**src/rtl/alu_pkg.sv**
```systemverilog
// alu_pkg
// Shared definitions for the ALU command scheduler: ALU opcode encodings,
// the scheduler state enum and the fixed latencies of the multi-cycle ALU
// operations.
package alu_pkg;

  // Single-cycle ALU operations.
  localparam logic [3:0] OP_ADD  = 4'b0000;
  localparam logic [3:0] OP_SUB  = 4'b0001;
  localparam logic [3:0] OP_AND  = 4'b0010;
  localparam logic [3:0] OP_OR   = 4'b0011;
  localparam logic [3:0] OP_XOR  = 4'b0100;
  localparam logic [3:0] OP_NAND = 4'b0101;
  localparam logic [3:0] OP_NOR  = 4'b0110;
  localparam logic [3:0] OP_XNOR = 4'b0111;

  // Multi-cycle ALU operations. Anything above OP_DIV is illegal.
  localparam logic [3:0] OP_MUL  = 4'b1000;
  localparam logic [3:0] OP_DIV  = 4'b1001;

  // Cycles from the alu_start strobe to alu_result_valid for the
  // multi-cycle operations.
  localparam int MUL_LAT = 5;
  localparam int DIV_LAT = 9;

  typedef enum logic [2:0] {
    IDLE,
    ISSUE,
    WAIT,
    CAPTURE,
    RESP
  } sched_state_t;

endpackage

```
**src/rtl/alu_cmd_fifo.sv**
```systemverilog
// alu_cmd_fifo
// Synchronous FIFO holding pending ALU commands.
// Ports:
//   clk, rst      clock, synchronous active-high reset (empties the FIFO)
//   push, wdata   write request and data; ignored while full
//   pop, rdata    read request and head-of-queue data; ignored while empty
//   full, empty   occupancy flags derived from the registered count
// DEPTH must be a power of two (>= 2) so the pointers wrap naturally.
module alu_cmd_fifo #(
  parameter int WIDTH = 36,
  parameter int DEPTH = 4
) (
  input  logic             clk,
  input  logic             rst,
  input  logic             push,
  input  logic [WIDTH-1:0] wdata,
  input  logic             pop,
  output logic [WIDTH-1:0] rdata,
  output logic             full,
  output logic             empty
);

  localparam int AW   = $clog2(DEPTH);
  localparam int CNTW = AW + 1;

  logic [WIDTH-1:0] mem [DEPTH];
  logic [AW-1:0]    wr_ptr;
  logic [AW-1:0]    rd_ptr;
  logic [CNTW-1:0]  count;
  logic             do_push;
  logic             do_pop;

  assign full    = (count == CNTW'(DEPTH));
  assign empty   = (count == '0);
  assign do_push = push && !full;
  assign do_pop  = pop && !empty;
  assign rdata   = mem[rd_ptr];

  // Storage needs no reset; only the pointers and count define validity.
  always_ff @(posedge clk) begin
    if (do_push) begin
      mem[wr_ptr] <= wdata;
    end
  end

  // A simultaneous push and pop leaves the count unchanged.
  always_ff @(posedge clk) begin
    if (rst) begin
      wr_ptr <= '0;
      rd_ptr <= '0;
      count  <= '0;
    end else begin
      if (do_push) begin
        wr_ptr <= wr_ptr + AW'(1);
      end
      if (do_pop) begin
        rd_ptr <= rd_ptr + AW'(1);
      end
      if (do_push && !do_pop) begin
        count <= count + CNTW'(1);
      end else if (do_pop && !do_push) begin
        count <= count - CNTW'(1);
      end
    end
  end

endmodule

```
**src/rtl/alu_cmd_sched.sv**
```systemverilog
// alu_cmd_sched
// Queues ALU commands and issues them one at a time, in order, to an ALU in
// a switchable power domain, returning one response per command.
// Ports:
//   clk, rst                      clock, synchronous active-high reset
//   cmd_valid/cmd_ready           command handshake; cmd_opcode, cmd_a, cmd_b
//   rsp_valid/rsp_ready           response handshake; rsp_data, rsp_err
//   alu_pwr_en                    ALU power-domain enable
//   alu_start, alu_opcode/a/b     request to the ALU
//   alu_result, alu_result_valid  ALU completion
//   alu_busy                      ALU still running a multi-cycle op
module alu_cmd_sched #(
  parameter int DEPTH   = 4,
  parameter int TIMEOUT = 15
) (
  input  logic        clk,
  input  logic        rst,
  input  logic        cmd_valid,
  output logic        cmd_ready,
  input  logic [3:0]  cmd_opcode,
  input  logic [15:0] cmd_a,
  input  logic [15:0] cmd_b,
  output logic        rsp_valid,
  input  logic        rsp_ready,
  output logic [15:0] rsp_data,
  output logic        rsp_err,
  input  logic        alu_pwr_en,
  output logic        alu_start,
  output logic [3:0]  alu_opcode,
  output logic [15:0] alu_a,
  output logic [15:0] alu_b,
  input  logic [15:0] alu_result,
  input  logic        alu_result_valid,
  input  logic        alu_busy
);

  import alu_pkg::*;

  localparam int CW = $clog2(TIMEOUT + 1);

  sched_state_t  state;
  sched_state_t  next_state;
  logic          fifo_full;
  logic          fifo_empty;
  logic [35:0]   fifo_rdata;
  logic          push;
  logic          pop;
  logic          head_illegal;
  logic          abort;
  logic [3:0]    op_q;
  logic [15:0]   a_q;
  logic [15:0]   b_q;
  logic [CW-1:0] wait_cnt;

  // Held low during reset so nothing is accepted into a FIFO being cleared.
  assign cmd_ready    = !fifo_full && !rst;
  assign push         = cmd_valid && cmd_ready;
  assign head_illegal = (fifo_rdata[35:32] > OP_DIV);
  assign rsp_valid    = (state == RESP);
  assign alu_opcode   = op_q;
  assign alu_a        = a_q;
  assign alu_b        = b_q;

  alu_cmd_fifo #(
    .WIDTH (36),
    .DEPTH (DEPTH)
  ) u_fifo (
    .clk   (clk),
    .rst   (rst),
    .push  (push),
    .wdata ({cmd_opcode, cmd_a, cmd_b}),
    .pop   (pop),
    .rdata (fifo_rdata),
    .full  (fifo_full),
    .empty (fifo_empty)
  );

  // Next-state logic. alu_start is also qualified in ISSUE so that a power
  // drop or a busy ALU in that cycle stalls the issue instead of starting.
  always_comb begin
    next_state = state;
    pop        = 1'b0;
    alu_start  = 1'b0;
    abort      = 1'b0;
    case (state)
      IDLE: begin
        if (!fifo_empty && alu_pwr_en && !alu_busy) begin
          pop        = 1'b1;
          next_state = head_illegal ? RESP : ISSUE;
        end
      end
      ISSUE: begin
        if (alu_pwr_en && !alu_busy) begin
          alu_start  = 1'b1;
          next_state = alu_result_valid ? CAPTURE : WAIT;
        end
      end
      WAIT: begin
        if (alu_result_valid) begin
          next_state = CAPTURE;
        end else if (!alu_pwr_en || (wait_cnt == CW'(TIMEOUT))) begin
          abort      = 1'b1;
          next_state = RESP;
        end
      end
      CAPTURE: next_state = RESP;
      RESP: begin
        if (rsp_ready) begin
          next_state = IDLE;
        end
      end
      default: next_state = IDLE;
    endcase
  end

  // State, operand, wait-counter and response registers. Errors (illegal
  // opcode, timeout, power loss) all report data 0 with the error flag set.
  always_ff @(posedge clk) begin
    if (rst) begin
      state    <= IDLE;
      op_q     <= '0;
      a_q      <= '0;
      b_q      <= '0;
      wait_cnt <= '0;
      rsp_data <= '0;
      rsp_err  <= 1'b0;
    end else begin
      state <= next_state;
      if (pop) begin
        op_q <= fifo_rdata[35:32];
        a_q  <= fifo_rdata[31:16];
        b_q  <= fifo_rdata[15:0];
        if (head_illegal) begin
          rsp_data <= '0;
          rsp_err  <= 1'b1;
        end
      end
      if (state == ISSUE) begin
        wait_cnt <= '0;
      end else if (state == WAIT) begin
        wait_cnt <= wait_cnt + CW'(1);
      end
      if (abort) begin
        rsp_data <= '0;
        rsp_err  <= 1'b1;
      end
      if (state == CAPTURE) begin
        rsp_data <= alu_result;
        rsp_err  <= 1'b0;
      end
    end
  end

endmodule

```
**config.mk**
```make
export PLATFORM = ihp-sg13g2
export DESIGN_NAME = alu_cmd_sched
export DESIGN_NICKNAME = d
export VERILOG_FILES = /design/src/rtl/alu_pkg.sv /design/src/rtl/alu_cmd_fifo.sv /design/src/rtl/alu_cmd_sched.sv
export SDC_FILE = /design/constraint.sdc
export NUM_CORES = 1
export LEC_CHECK = 0
export BUFFER_PORTS_ARGS = -buffer_cell sg13g2_buf_2
export CAP_MARGIN = 20
export CELL_PAD_IN_SITES_DETAIL_PLACEMENT = 1
export CELL_PAD_IN_SITES_GLOBAL_PLACEMENT = 1
export CORE_MARGIN = 24
export CORE_UTILIZATION = 53
export CTS_CLUSTER_SIZE = 4
export DETAILED_ROUTE_END_ITERATION = 6
export PLACE_DENSITY = 0.9
export SYNTH_ARGS = -nofsm -noshare
export SYNTH_HDL_FRONTEND = slang
export SYNTH_SLANG_ARGS = --single-unit
```
**constraint.sdc**
```tcl
create_clock -name clk -period 4 [get_ports clk]
set_input_delay 0 -clock clk [delete_from_list [all_inputs] [get_ports clk]]
set_output_delay 0 -clock clk [all_outputs]
set_load 0.005 [all_outputs]
```
==> metrics.txt, run 1 <==
DRC=0; Slew HR=0.8344; CTS tree=done; die width=228.5 µm; Metal3 routed wirelength=17,260 µm; most common flop cell mapped by yosys=dfrbpq_1; CP cell instances=nor2_1 -> a21oi_2 -> nand2_1 -> or3_1 -> buf_1 -> buf_1 -> buf_1 -> mux2_1; status=finished clean; via count=7,336; critical path's largest stage delay=0.31 ns; Starting Density=0.5398; drt initial violations=487; drt first pass iters=5; Cell Int Power=5852 µW; port bufs=114; I/O pin count=115; total power=7218 µW; CP endpoint kind=flop; worst reg-to-reg setup slack=1.80 ns; average size of a mapped cell=24.38 µm²; TNS Setup=0 ns; clock slew at reported path FFs=0.02 ns; RSZ-0062 raised after global routing=false; min-delay src=rsp_ready; Metal4 WL=1594 µm; clock sink count=213; area grow syn2layout=35.13%; Die H=228.5 µm; Min-Delay Endpoint=state[0]; die area=52,200 µm²; fraction of layout cells with a size suffix above 1=0.1599; period utilisation layout=0.5499; synth top area cells=dfrbpq_1 60%, mux2_1 15%, mux4_1 7.9%, nand2_1 4.0%, a21oi_1 2.5%; Flop pwr share=0.482; Syn. warnings=1; WHS Path Cells=5; Critical Path AT=2.40 ns; number of routed nets with antenna violations=0; worst slew pin tran=0.4152 ns; Sw Share=0.1891; clk buf depth=3; CP Max Fanout=8; antenna violations before repair=0; Max stage delay cell, worst path=buf_1; wire per inst=39.31 µm; nets=1,220; FF+latch count, synth=213; clk_skew=0.008021 ns; # rows=47; first-pass GRT wire length=67,400 µm; clock share of power=0.428; post-synth top area share=0.6045; n_diodes=0; Critical Path Start Type=flop; largest net degree at the start of global routing=9; Post-CTS Resized=0; CTS Buf Count=63; Comb power frac=0.090; Final Hold Fails=0; Synth Instances=708; total core area=31,980 µm²; clock period minus worst slack=2.200 ns; Peak VDD IR=3.755 mV; gr usage total=0.1169; area leader, netlist=dfrbpq_1; wire length on Metal2=26,830 µm; Worst-Skew Late Latency=0.33 ns; vias in the first global route=7,851; PwrDens=309.4 nW/µm²; worst r2r src=u_fifo.count[0]; worst r2r dst=u_fifo.mem[0][15]; most frequent cell on the critical path=buf_1; synthesized area=17,260 µm²; Unique masters post-synth=35; Routed WL=45,710 µm; Slew Limit Fails=0; sw power=1365 µW; CTS Root Cell=buf_8; most frequent cells in the layout=213 x dfrbpq_1, 213 x tiehi, 145 x mux2_1, 114 x buf_2, 95 x nand2_1; GRT overflow=0; WP data required=4.20 ns; LEAKAGE=0.6214 µW; Fmax achieved=454.6 MHz; Via density=6.308; worst min-delay path class=in -> reg; Final GP Congestion=0.5770; r2r worst-path depth=8; H-Tree Level Count=3; tap cells=0; Max Cap Viol=0; max-fanout violation count=0; post-synthesis sequential area ratio=0.6045; HPWL Detailed=23,990 µm; crit path kind=reg -> reg; Final setup viols=0
[through the flow]
step,cells,cell area [µm²],setup slack (ns),utilization,hold WS [ns]
3_5_place_dp,1041,19660,1.948,0.6149,0.1666
4_1_cts,1163,23330,1.901,0.7294,0.005570
5_1_grt,1163,23330,1.697,0.7294,0.01525
3_3_place_gp,1041,19660,2.058,0.6149,0.1662
2_1_floorplan,920,18800,2.708,-,0.03670
6_report,1163,23330,1.800,0.7294,0.02805
[how the worst max path moves through the flow]
stage                    start                end  slack, ns  depth (start not counted)
2_1_floorplan             flop        rsp_data[0]       2.71                          8
3_3_place_gp   u_fifo.count[0]  u_fifo.mem[0][17]       2.06                          8
3_5_place_dp   u_fifo.count[0]  u_fifo.mem[0][21]       1.95                          8
4_1_cts        u_fifo.count[0]  u_fifo.mem[0][20]       1.90                          8
5_1_grt        u_fifo.count[0]  u_fifo.mem[0][15]       1.70                          8
6_report       u_fifo.count[0]  u_fifo.mem[0][15]       1.80                          8
[per-layer routing]
metal	track usage	part of all wire	up-vias
Metal5	0	0.00055	-
Metal1	-	-	3400
Metal2	0.3277	0.59	3708
Metal3	0.1553	0.38	226
Metal4	0.003982	0.035	2
[timing repair]
action / CTS / global route
setup buffers: 0 / 0
endpoints found under the hold margin: 161 / 0
hold buffers: 55 / 0
[worst max-delay path, delay by kind of cell, from the launching register on]
family / cells / cell delay (ns)
buffers and inverters: 3 / 0.91
and+or+nand+nor: 3 / 0.52
muxes: 1 / 0.23
DFF: 1 / 0.25
AOI/OAI and AO/OA: 1 / 0.14
[logic make-up (layout without fill, tap and decap cells)]
kind of cell    Yosys count  in the layout  share of synthesized area
mux                     181            181                     0.2319
other cells               1            213                  0.0004204
xor+xnor                  7              7                   0.005886
compound gates           80             80                    0.04299
buf+inv                  70            313                    0.04026
flops                   213            213                     0.6045
simple gates            156            156                    0.07410
[registers in the layout (all words and copies together), names as in the netlist, named ones only]
| name | count |
|---|---|
| u_fifo.count | 3 |
| alu_a | 16 |
| rsp_data | 16 |
| rsp_err | 1 |
| state | 3 |
| u_fifo.rd_ptr | 2 |
| u_fifo.mem | 144 |
| alu_opcode | 4 |
| wait_cnt | 4 |
| u_fifo.wr_ptr | 2 |
| alu_b | 16 |
[cell type report]
cell class              instances  area, µm²
inverters                      21      116.1
tie cells                     213       1546
clock buffers                  65       2752
flip-flops and latches        213      10430
multi-input cells             424       6125
fillers                      1667       8653
clock inverters                 2      12.70
repair buffers                225       2339
[cell usage after synthesis (3+ instances only)]
| cell | n |
|---|---|
| xnor2_1 | 4 |
| mux4_1 | 36 |
| nor2b_1 | 8 |
| dfrbpq_1 | 213 |
| nand4_1 | 4 |
| xor2_1 | 3 |
| and2_1 | 4 |
| nand2_1 | 95 |
| nand3_1 | 5 |
| buf_8 | 3 |
| nor3_1 | 10 |
| buf_4 | 9 |
| inv_1 | 20 |
| buf_2 | 18 |
| mux2_1 | 145 |
| nand2b_1 | 3 |
| nor2_1 | 14 |
| a21oi_1 | 48 |
| buf_1 | 17 |
| o21ai_1 | 27 |
[power by group through the flow]
stage / clock [µW] / combinational (µW) / sequential, µW
2_1_floorplan: 0 / 452 / 3410
3_3_place_gp: 0 / 536 / 3460
3_5_place_dp: 0 / 554 / 3470
4_1_cts: 3040 / 611 / 3460
5_1_grt: 3170 / 698 / 3500
6_report: 3090 / 651 / 3480
No activity file was read; power rests on OpenSTA's default activity.
==> run 2, diff against run 1 <==
ABC_AREA = 1   (was unset)
CORE_UTILIZATION = 42   (was 53)
PLACE_DENSITY = 0.8   (was 0.9)
clock period = 1.9 ns   (was 4 ns; I/O delays follow)
==> metrics.txt, run 2 <==
Fmax achieved=666.4 MHz (+47%); Metal3 routed wirelength=15,660 µm (-9.3%); Starting Density=0.4305 (-0.1093); FF+latch count, synth=213 (unchanged); drt initial violations=326 (-33%); worst min-delay path class=in -> reg; Slew HR=0.8440 (+0.009635); Synth Instances=1,088 (+54%); Slew Limit Fails=0 (unchanged); PwrDens=656.6 nW/µm² (+110%); # placed instances=1,452 (+39%); nets=1,631 (+34%); die area=65,930 µm² (+26%); period utilisation layout=0.7898 (+0.2398); Final Hold Fails=0 (unchanged); Max Cap Viol=0 (unchanged); first-pass GRT wire length=60,760 µm (-9.9%); clock period minus worst slack=1.501 ns (-0.6992 ns); fraction of layout cells with a size suffix above 1=0.1442 (-0.01571); WP data required=2.09 ns (-2.11 ns); number of flip-flops in the largest register=144 (unchanged); buffers and inverters on the worst path=2 (-1); area grow syn2layout=31.81%; clk buf depth=3 (unchanged); clk_skew=0.008347 ns (+0.0003263 ns); critical path's largest stage delay=0.34 ns (+0.03 ns); gr usage total=0.07720 (-0.03967); Metal4 WL=276 µm (-83%); Post-CTS Resized=0 (unchanged); CP endpoint kind=flop; Syn. warnings=1 (unchanged); max-fanout violation count=0 (unchanged); worst hold margin=0.01118 ns (-0.01687 ns); HPWL Detailed=28,130 µm (+17%); most common cell in the netlist=o21ai_1; Max stage delay cell, worst path=nand3_1; CP Max Fanout=8 (unchanged); Layout Cells excl Fill=1,574 (+35%); GRT overflow=0 (unchanged); Worst-Skew Late Latency=0.32 ns (about the same); CP cell instances=nor3_2 -> nand2_2 -> inv_8 -> nand3_1 -> buf_1 -> nand4_1 -> a21oi_1; wire length on Metal2=22,150 µm (-17%); wire per inst=24.20 µm (-38%); tap cells=0 (unchanged); status=finished clean; area leader, netlist=dfrbpq_1; RSZ-0062 raised after global routing=false; TNS Setup=0 ns (unchanged); CTS Buf Count=63 (unchanged); CTS tree=done; largest net degree at the start of global routing=9 (unchanged); CTS Root Cell=buf_8; DRC=0 (unchanged); family with the most delay on the worst path=simple AND/OR/NAND/NOR gates; most common flop cell mapped by yosys=dfrbpq_1; n_diodes=0 (unchanged); most frequent cells in the layout=246 x o21ai_1, 213 x dfrbpq_1, 213 x tiehi, 155 x nand2_1, 117 x buf_2; Filler cells=2,793 (+68%); number of routed nets with antenna violations=0 (unchanged); post-route cell area=24,130 µm² (+3.4%); I/O pin count=115 (unchanged); synth top area cells=dfrbpq_1 57%, o21ai_1 12%, nand2_1 6.1%, a21oi_1 5.4%, nor2_1 3.4%; Die H=256.8 µm (+12%); Critical Path AT=1.69 ns (-0.71 ns); total core area=42,520 µm² (+33%); post-synth top area share=0.5700 (-0.03445); Peak VDD IR=10.35 mV (+180%); Final GP Congestion=0.5172 (-10%); # rows=54 (+15%); port bufs=114 (unchanged); Final setup viols=0 (unchanged); LEAKAGE=1.169 µW (+88%); clock slew at reported path FFs=0.02 ns (about the same); Routed WL=38,090 µm (-17%); H-Tree Level Count=3 (unchanged); worst slew pin tran=0.3910 ns (-0.02416 ns); Unique masters post-synth=27 (-23%); crit path kind=reg -> reg; placed cell areas=20,460 µm² (+4.1%); post-synthesis sequential area ratio=0.5700 (-0.03445); vias in the first global route=9,199 (+17%); Post-synth top cells=246 x o21ai_1, 213 x dfrbpq_1, 155 x nand2_1, 112 x inv_1, 108 x a21oi_1; Critical Path Start Type=flop; average size of a mapped cell=16.82 µm² (-31%); clock sink count=213 (unchanged); Via density=5.299 (-16%); largest register by flop count=u_fifo.mem; synthesized area=18,310 µm² (+6.0%); antenna violations before repair=0 (unchanged); die width=256.8 µm (+12%); most common cell after layout, fill and taps aside=o21ai_1; via count=8,340 (+14%); drt first pass iters=4 (-1)
[run 2: cell count changes after synthesis, sizes merged, moves of 4 or more]
cell	change
nand4	+12
mux2	-145
buf	+26
nand2	+67
mux4	-36
xnor2	-4
a21oi	+80
inv	+98
o21ai	+219
nor2	+76
[run 2: per-stage QoR]
stage	setup WS [ns]	power, µW	util
2_1_floorplan	0.8729	8859	-
3_3_place_gp	0.5154	9354	0.4813
3_5_place_dp	0.4425	9446	0.4813
4_1_cts	0.4328	15900	0.5674
5_1_grt	0.2720	16420	0.5674
6_report	0.3995	15840	0.5674
[run 2: worst register-to-register path: cells and delay by family (launching register included)]
kind	cells	stage delay [ns]
AOI/OAI and AO/OA	1	0.10
buffers and inverters	2	0.26
DFF	1	0.21
and+or+nand+nor	4	0.79
[run 2: timing repair]
action,in CTS,in global routing
hold buffers,55,0
hold endpoints to repair,164,0
setup buffers,0,0
[run 2: layer usage]
metal,vias to the layer above,share of wire,GRT usage
Metal1,4515,-,-
Metal2,3767,0.58,0.2012
Metal3,58,0.41,0.1166
Metal4,0,0.0072,0
Metal5,-,0,0
[run 2: power by group]
group	switching [µW]	total, µW	internal, µW
clock	1760	6340	4590
combinational	1040	1750	714
sequential	352	7750	7400
total	3140	15800	12700
[run 2: worst paths after layout]
path,start,endpoint,slack (ns),depth (start not counted)
setup reg to reg,state[1],rsp_data[11],0.40,7
hold / removal,rst,alu_opcode[2],0.01,4
hold reg to reg,alu_b[6],alu_b[6],0.28,2
setup / recovery,state[1],rsp_data[11],0.40,7
[run 2: layout make-up]
| cell class | instances | area [µm²] | area share |
|---|---|---|---|
| Clock buffer | 65 | 2752 | 0.1141 |
| Clock inverter | 2 | 12.70 | 0.0005264 |
| Inverter | 119 | 685.8 | 0.02843 |
| Multi-Input combinational cell | 680 | 5931 | 0.2458 |
| Sequential cell | 213 | 10430 | 0.4325 |
| Tie cell | 213 | 1546 | 0.06407 |
| Timing Repair Buffer | 282 | 2765 | 0.1146 |
[run 2: kinds of logic (layout without fill, tap and decap cells)]
| family | count (synthesis) | count (layout) | share of synthesized area |
|---|---|---|---|
| AOI/OAI and AO/OA | 375 | 375 | 0.1921 |
| other | 1 | 213 | 0.0003965 |
| buffers and inverters | 194 | 468 | 0.1056 |
| DFF | 213 | 213 | 0.5700 |
| and+or+nand+nor | 304 | 304 | 0.1311 |
| xor gates and xnor gates | 1 | 1 | 0.0007929 |
==> run 3, diff against run 2 <==
CORE_UTILIZATION = 47   (was 42)
PLACE_DENSITY = 0.85   (was 0.8)
clock period = 1.4 ns   (was 1.9 ns; I/O delays follow)
==> metrics.txt, run 3 (synthesized netlist as in run 2, its figures left out) <==
Slew HR=0.8688 (+0.02479); Crit. Startpoint=u_fifo.count[0]; drt initial violations=504 (+55%); die area=60,200 µm² (-8.7%); Die H=245.4 µm (-4.4%); Layout Cells excl Fill=1,588 (+0.89%); worst min-delay path class=in -> reg; Worst-Skew Late Latency=0.33 ns (about the same); tap cells=0 (unchanged); critical path's largest stage delay=0.21 ns (-0.13 ns); GRT overflow=0 (unchanged); most common cell after layout, fill and taps aside=o21ai_1; family with the most delay on the worst path=simple AND/OR/NAND/NOR gates; # rows=51 (-5.6%); DRC=0 (unchanged); LEAKAGE=0.8648 µW (-26%); clk_skew=0.008664 ns (+0.0003174 ns); CTS tree=done; antenna violations before repair=0 (unchanged); largest register by flop count=u_fifo.mem; Max stage delay cell, worst path=dfrbpq_1; crit path kind=reg -> reg; Filler cells=2,445 (-12%); worst r2r src=u_fifo.count[0]; Levels on crit path=10 (+3); most frequent cells in the layout=246 x o21ai_1, 213 x dfrbpq_1, 213 x tiehi, 154 x nand2_1, 136 x buf_2; number of routed nets with antenna violations=0 (unchanged); buffers and inverters on the worst path=4 (+2); clock sink count=213 (unchanged); RSZ-0062 raised after global routing=true; Routed WL=41,160 µm (+8.1%); CP Max Fanout=8 (unchanged); Slew Limit Fails=0 (unchanged); H-Tree Level Count=3 (unchanged); worst slew pin tran=0.3289 ns (-0.06217 ns); gr usage total=0.09030 (+0.01310); HPWL Detailed=28,200 µm (+0.26%); area grow syn2layout=33.63%; fraction of layout cells with a size suffix above 1=0.1637 (+0.01951); # placed instances=1,462 (+0.69%); CP endpoint kind=flop; Starting Density=0.4813 (+0.05083); Metal3 routed wirelength=15,600 µm (-0.38%); port bufs=114 (unchanged); wire per inst=25.92 µm (+7.1%); clock slew at reported path FFs=0.02 ns (about the same); Final Hold Fails=0 (unchanged); nets=1,645 (+0.86%); Multi-input gate area=5935 µm² (about the same); final worst-path setup slack=0.08915 ns (-0.3103 ns); Critical Path End=u_fifo.mem[1][16]; worst r2r dst=u_fifo.mem[1][16]; period utilisation layout=0.9363 (+0.1466); most frequent cell on the critical path=nand2_2; max-fanout violation count=0 (unchanged); Final setup viols=0 (unchanged); worst reg-to-reg setup slack=0.09 ns (-0.31 ns); WHS Path Cells=7 (+3); clock period minus worst slack=1.311 ns (-0.1897 ns); Reg area=10,430 µm² (unchanged); CTS Root Cell=buf_8; clk buf depth=3 (unchanged); WP data required=1.58 ns (-0.51 ns); largest net degree at the start of global routing=9 (unchanged); via count=8,749 (+4.9%); vias in the first global route=9,455 (+2.8%); total core area=38,030 µm² (-11%); CP cell instances=nor2_2 -> a21oi_2 -> nand2_2 -> inv_4 -> nand2_2 -> inv_4 -> nand2_2 -> buf_8 -> buf_1 -> o21ai_1; wire length on Metal2=24,780 µm (+12%); Fmax achieved=762.9 MHz (+14%); number of flip-flops in the largest register=144 (unchanged); r2r worst-path depth=10 (+3); CTS Buf Count=63 (unchanged); first-pass GRT wire length=65,500 µm (+7.8%); Metal4 WL=780 µm (+180%); Peak VDD IR=16.02 mV (+55%); Max Cap Viol=0 (unchanged); PwrDens=886.5 nW/µm² (+35%); TNS Setup=0 ns (unchanged); die width=245.4 µm (-4.4%); pre-CTS WS=0.02035 ns (-0.4222 ns); n_diodes=0 (unchanged); Via density=5.509 (+4.0%); Critical Path Start Type=flop; Final GP Congestion=0.5286 (+2.2%); status=finished clean; I/O pin count=115 (unchanged); Critical Path AT=1.49 ns (-0.20 ns); drt first pass iters=4 (unchanged)
[run 3: cell count changes in the layout (fill, tap and decap cells not counted)]
cell	before	now
buf_1	109	88
buf_2	117	136
buf_4	1	6
buf_8	9	17
dlygate4sd3_1	55	58
nand2_1	155	154
nand2_2	7	8
[run 3: repair_timing]
| action | CTS | global route |
|---|---|---|
| endpoints found under the setup margin | 0 | 49 |
| setup buffers | 0 | 1 |
| hold endpoints to repair | 163 | 0 |
| hold buffers | 58 | 0 |
| resized for setup | 0 | 10 |
[run 3: cell type report]
| type | instances | area share |
|---|---|---|
| sequential | 213 | 0.4266 |
| timing repair buffer | 296 | 0.1265 |
| multi-input combinational | 680 | 0.2426 |
| clock inverter | 2 | 0.0005192 |
| inverter | 119 | 0.02804 |
| tie | 213 | 0.06320 |
| clock buffer | 65 | 0.1125 |
[run 3: how the worst min path moves through the flow]
| stage | from | end | slack (ns) |
|---|---|---|---|
| global placement | rst | rsp_data[14] | 0.18 |
| global route | alu_busy | alu_opcode[1] | 0.12 |
| CTS | alu_busy | alu_opcode[1] | 0.09 |
| floorplan | rst | cmd_ready | 0.02 |
| detailed placement | alu_result[11] | rsp_data[11] | 0.19 |
| finish | alu_busy | alu_opcode[1] | 0.13 |
[run 3: tightest hold or removal path, delay by kind of cell]
family | cells | cell delay [ns]
AND/OR/NAND/NOR | 2 | 0.15
buffers and inverters | 3 | 0.14
AO/OA/AOI/OAI | 2 | 0.10
[run 3: per-stage QoR]
stage / utilization / power, µW / hold slack, ns / area (µm²)
after floorplan: - / 12020 / 0.02487 / 19840
after global placement: 0.5444 / 12720 / 0.1795 / 20710
after detailed placement: 0.5444 / 12900 / 0.1861 / 20710
after CTS: 0.6421 / 21690 / 0.08848 / 24420
after global routing: 0.6432 / 22420 / 0.1222 / 24460
final: 0.6432 / 21690 / 0.1275 / 24460
[run 3: routing by layer]
layer   track usage  up-vias  part of all wire
Metal5            0        -                 0
Metal4            0        0             0.019
Metal1            -     4551                 -
Metal3       0.1242      124              0.38
Metal2       0.2508     4074              0.60
[run 3: power by group]
part           internal (µW)  switching (µW)  total (µW)
Sequential             10000             488       10500
Clock                   6220            2420        8640
Combinational           1020            1490        2520
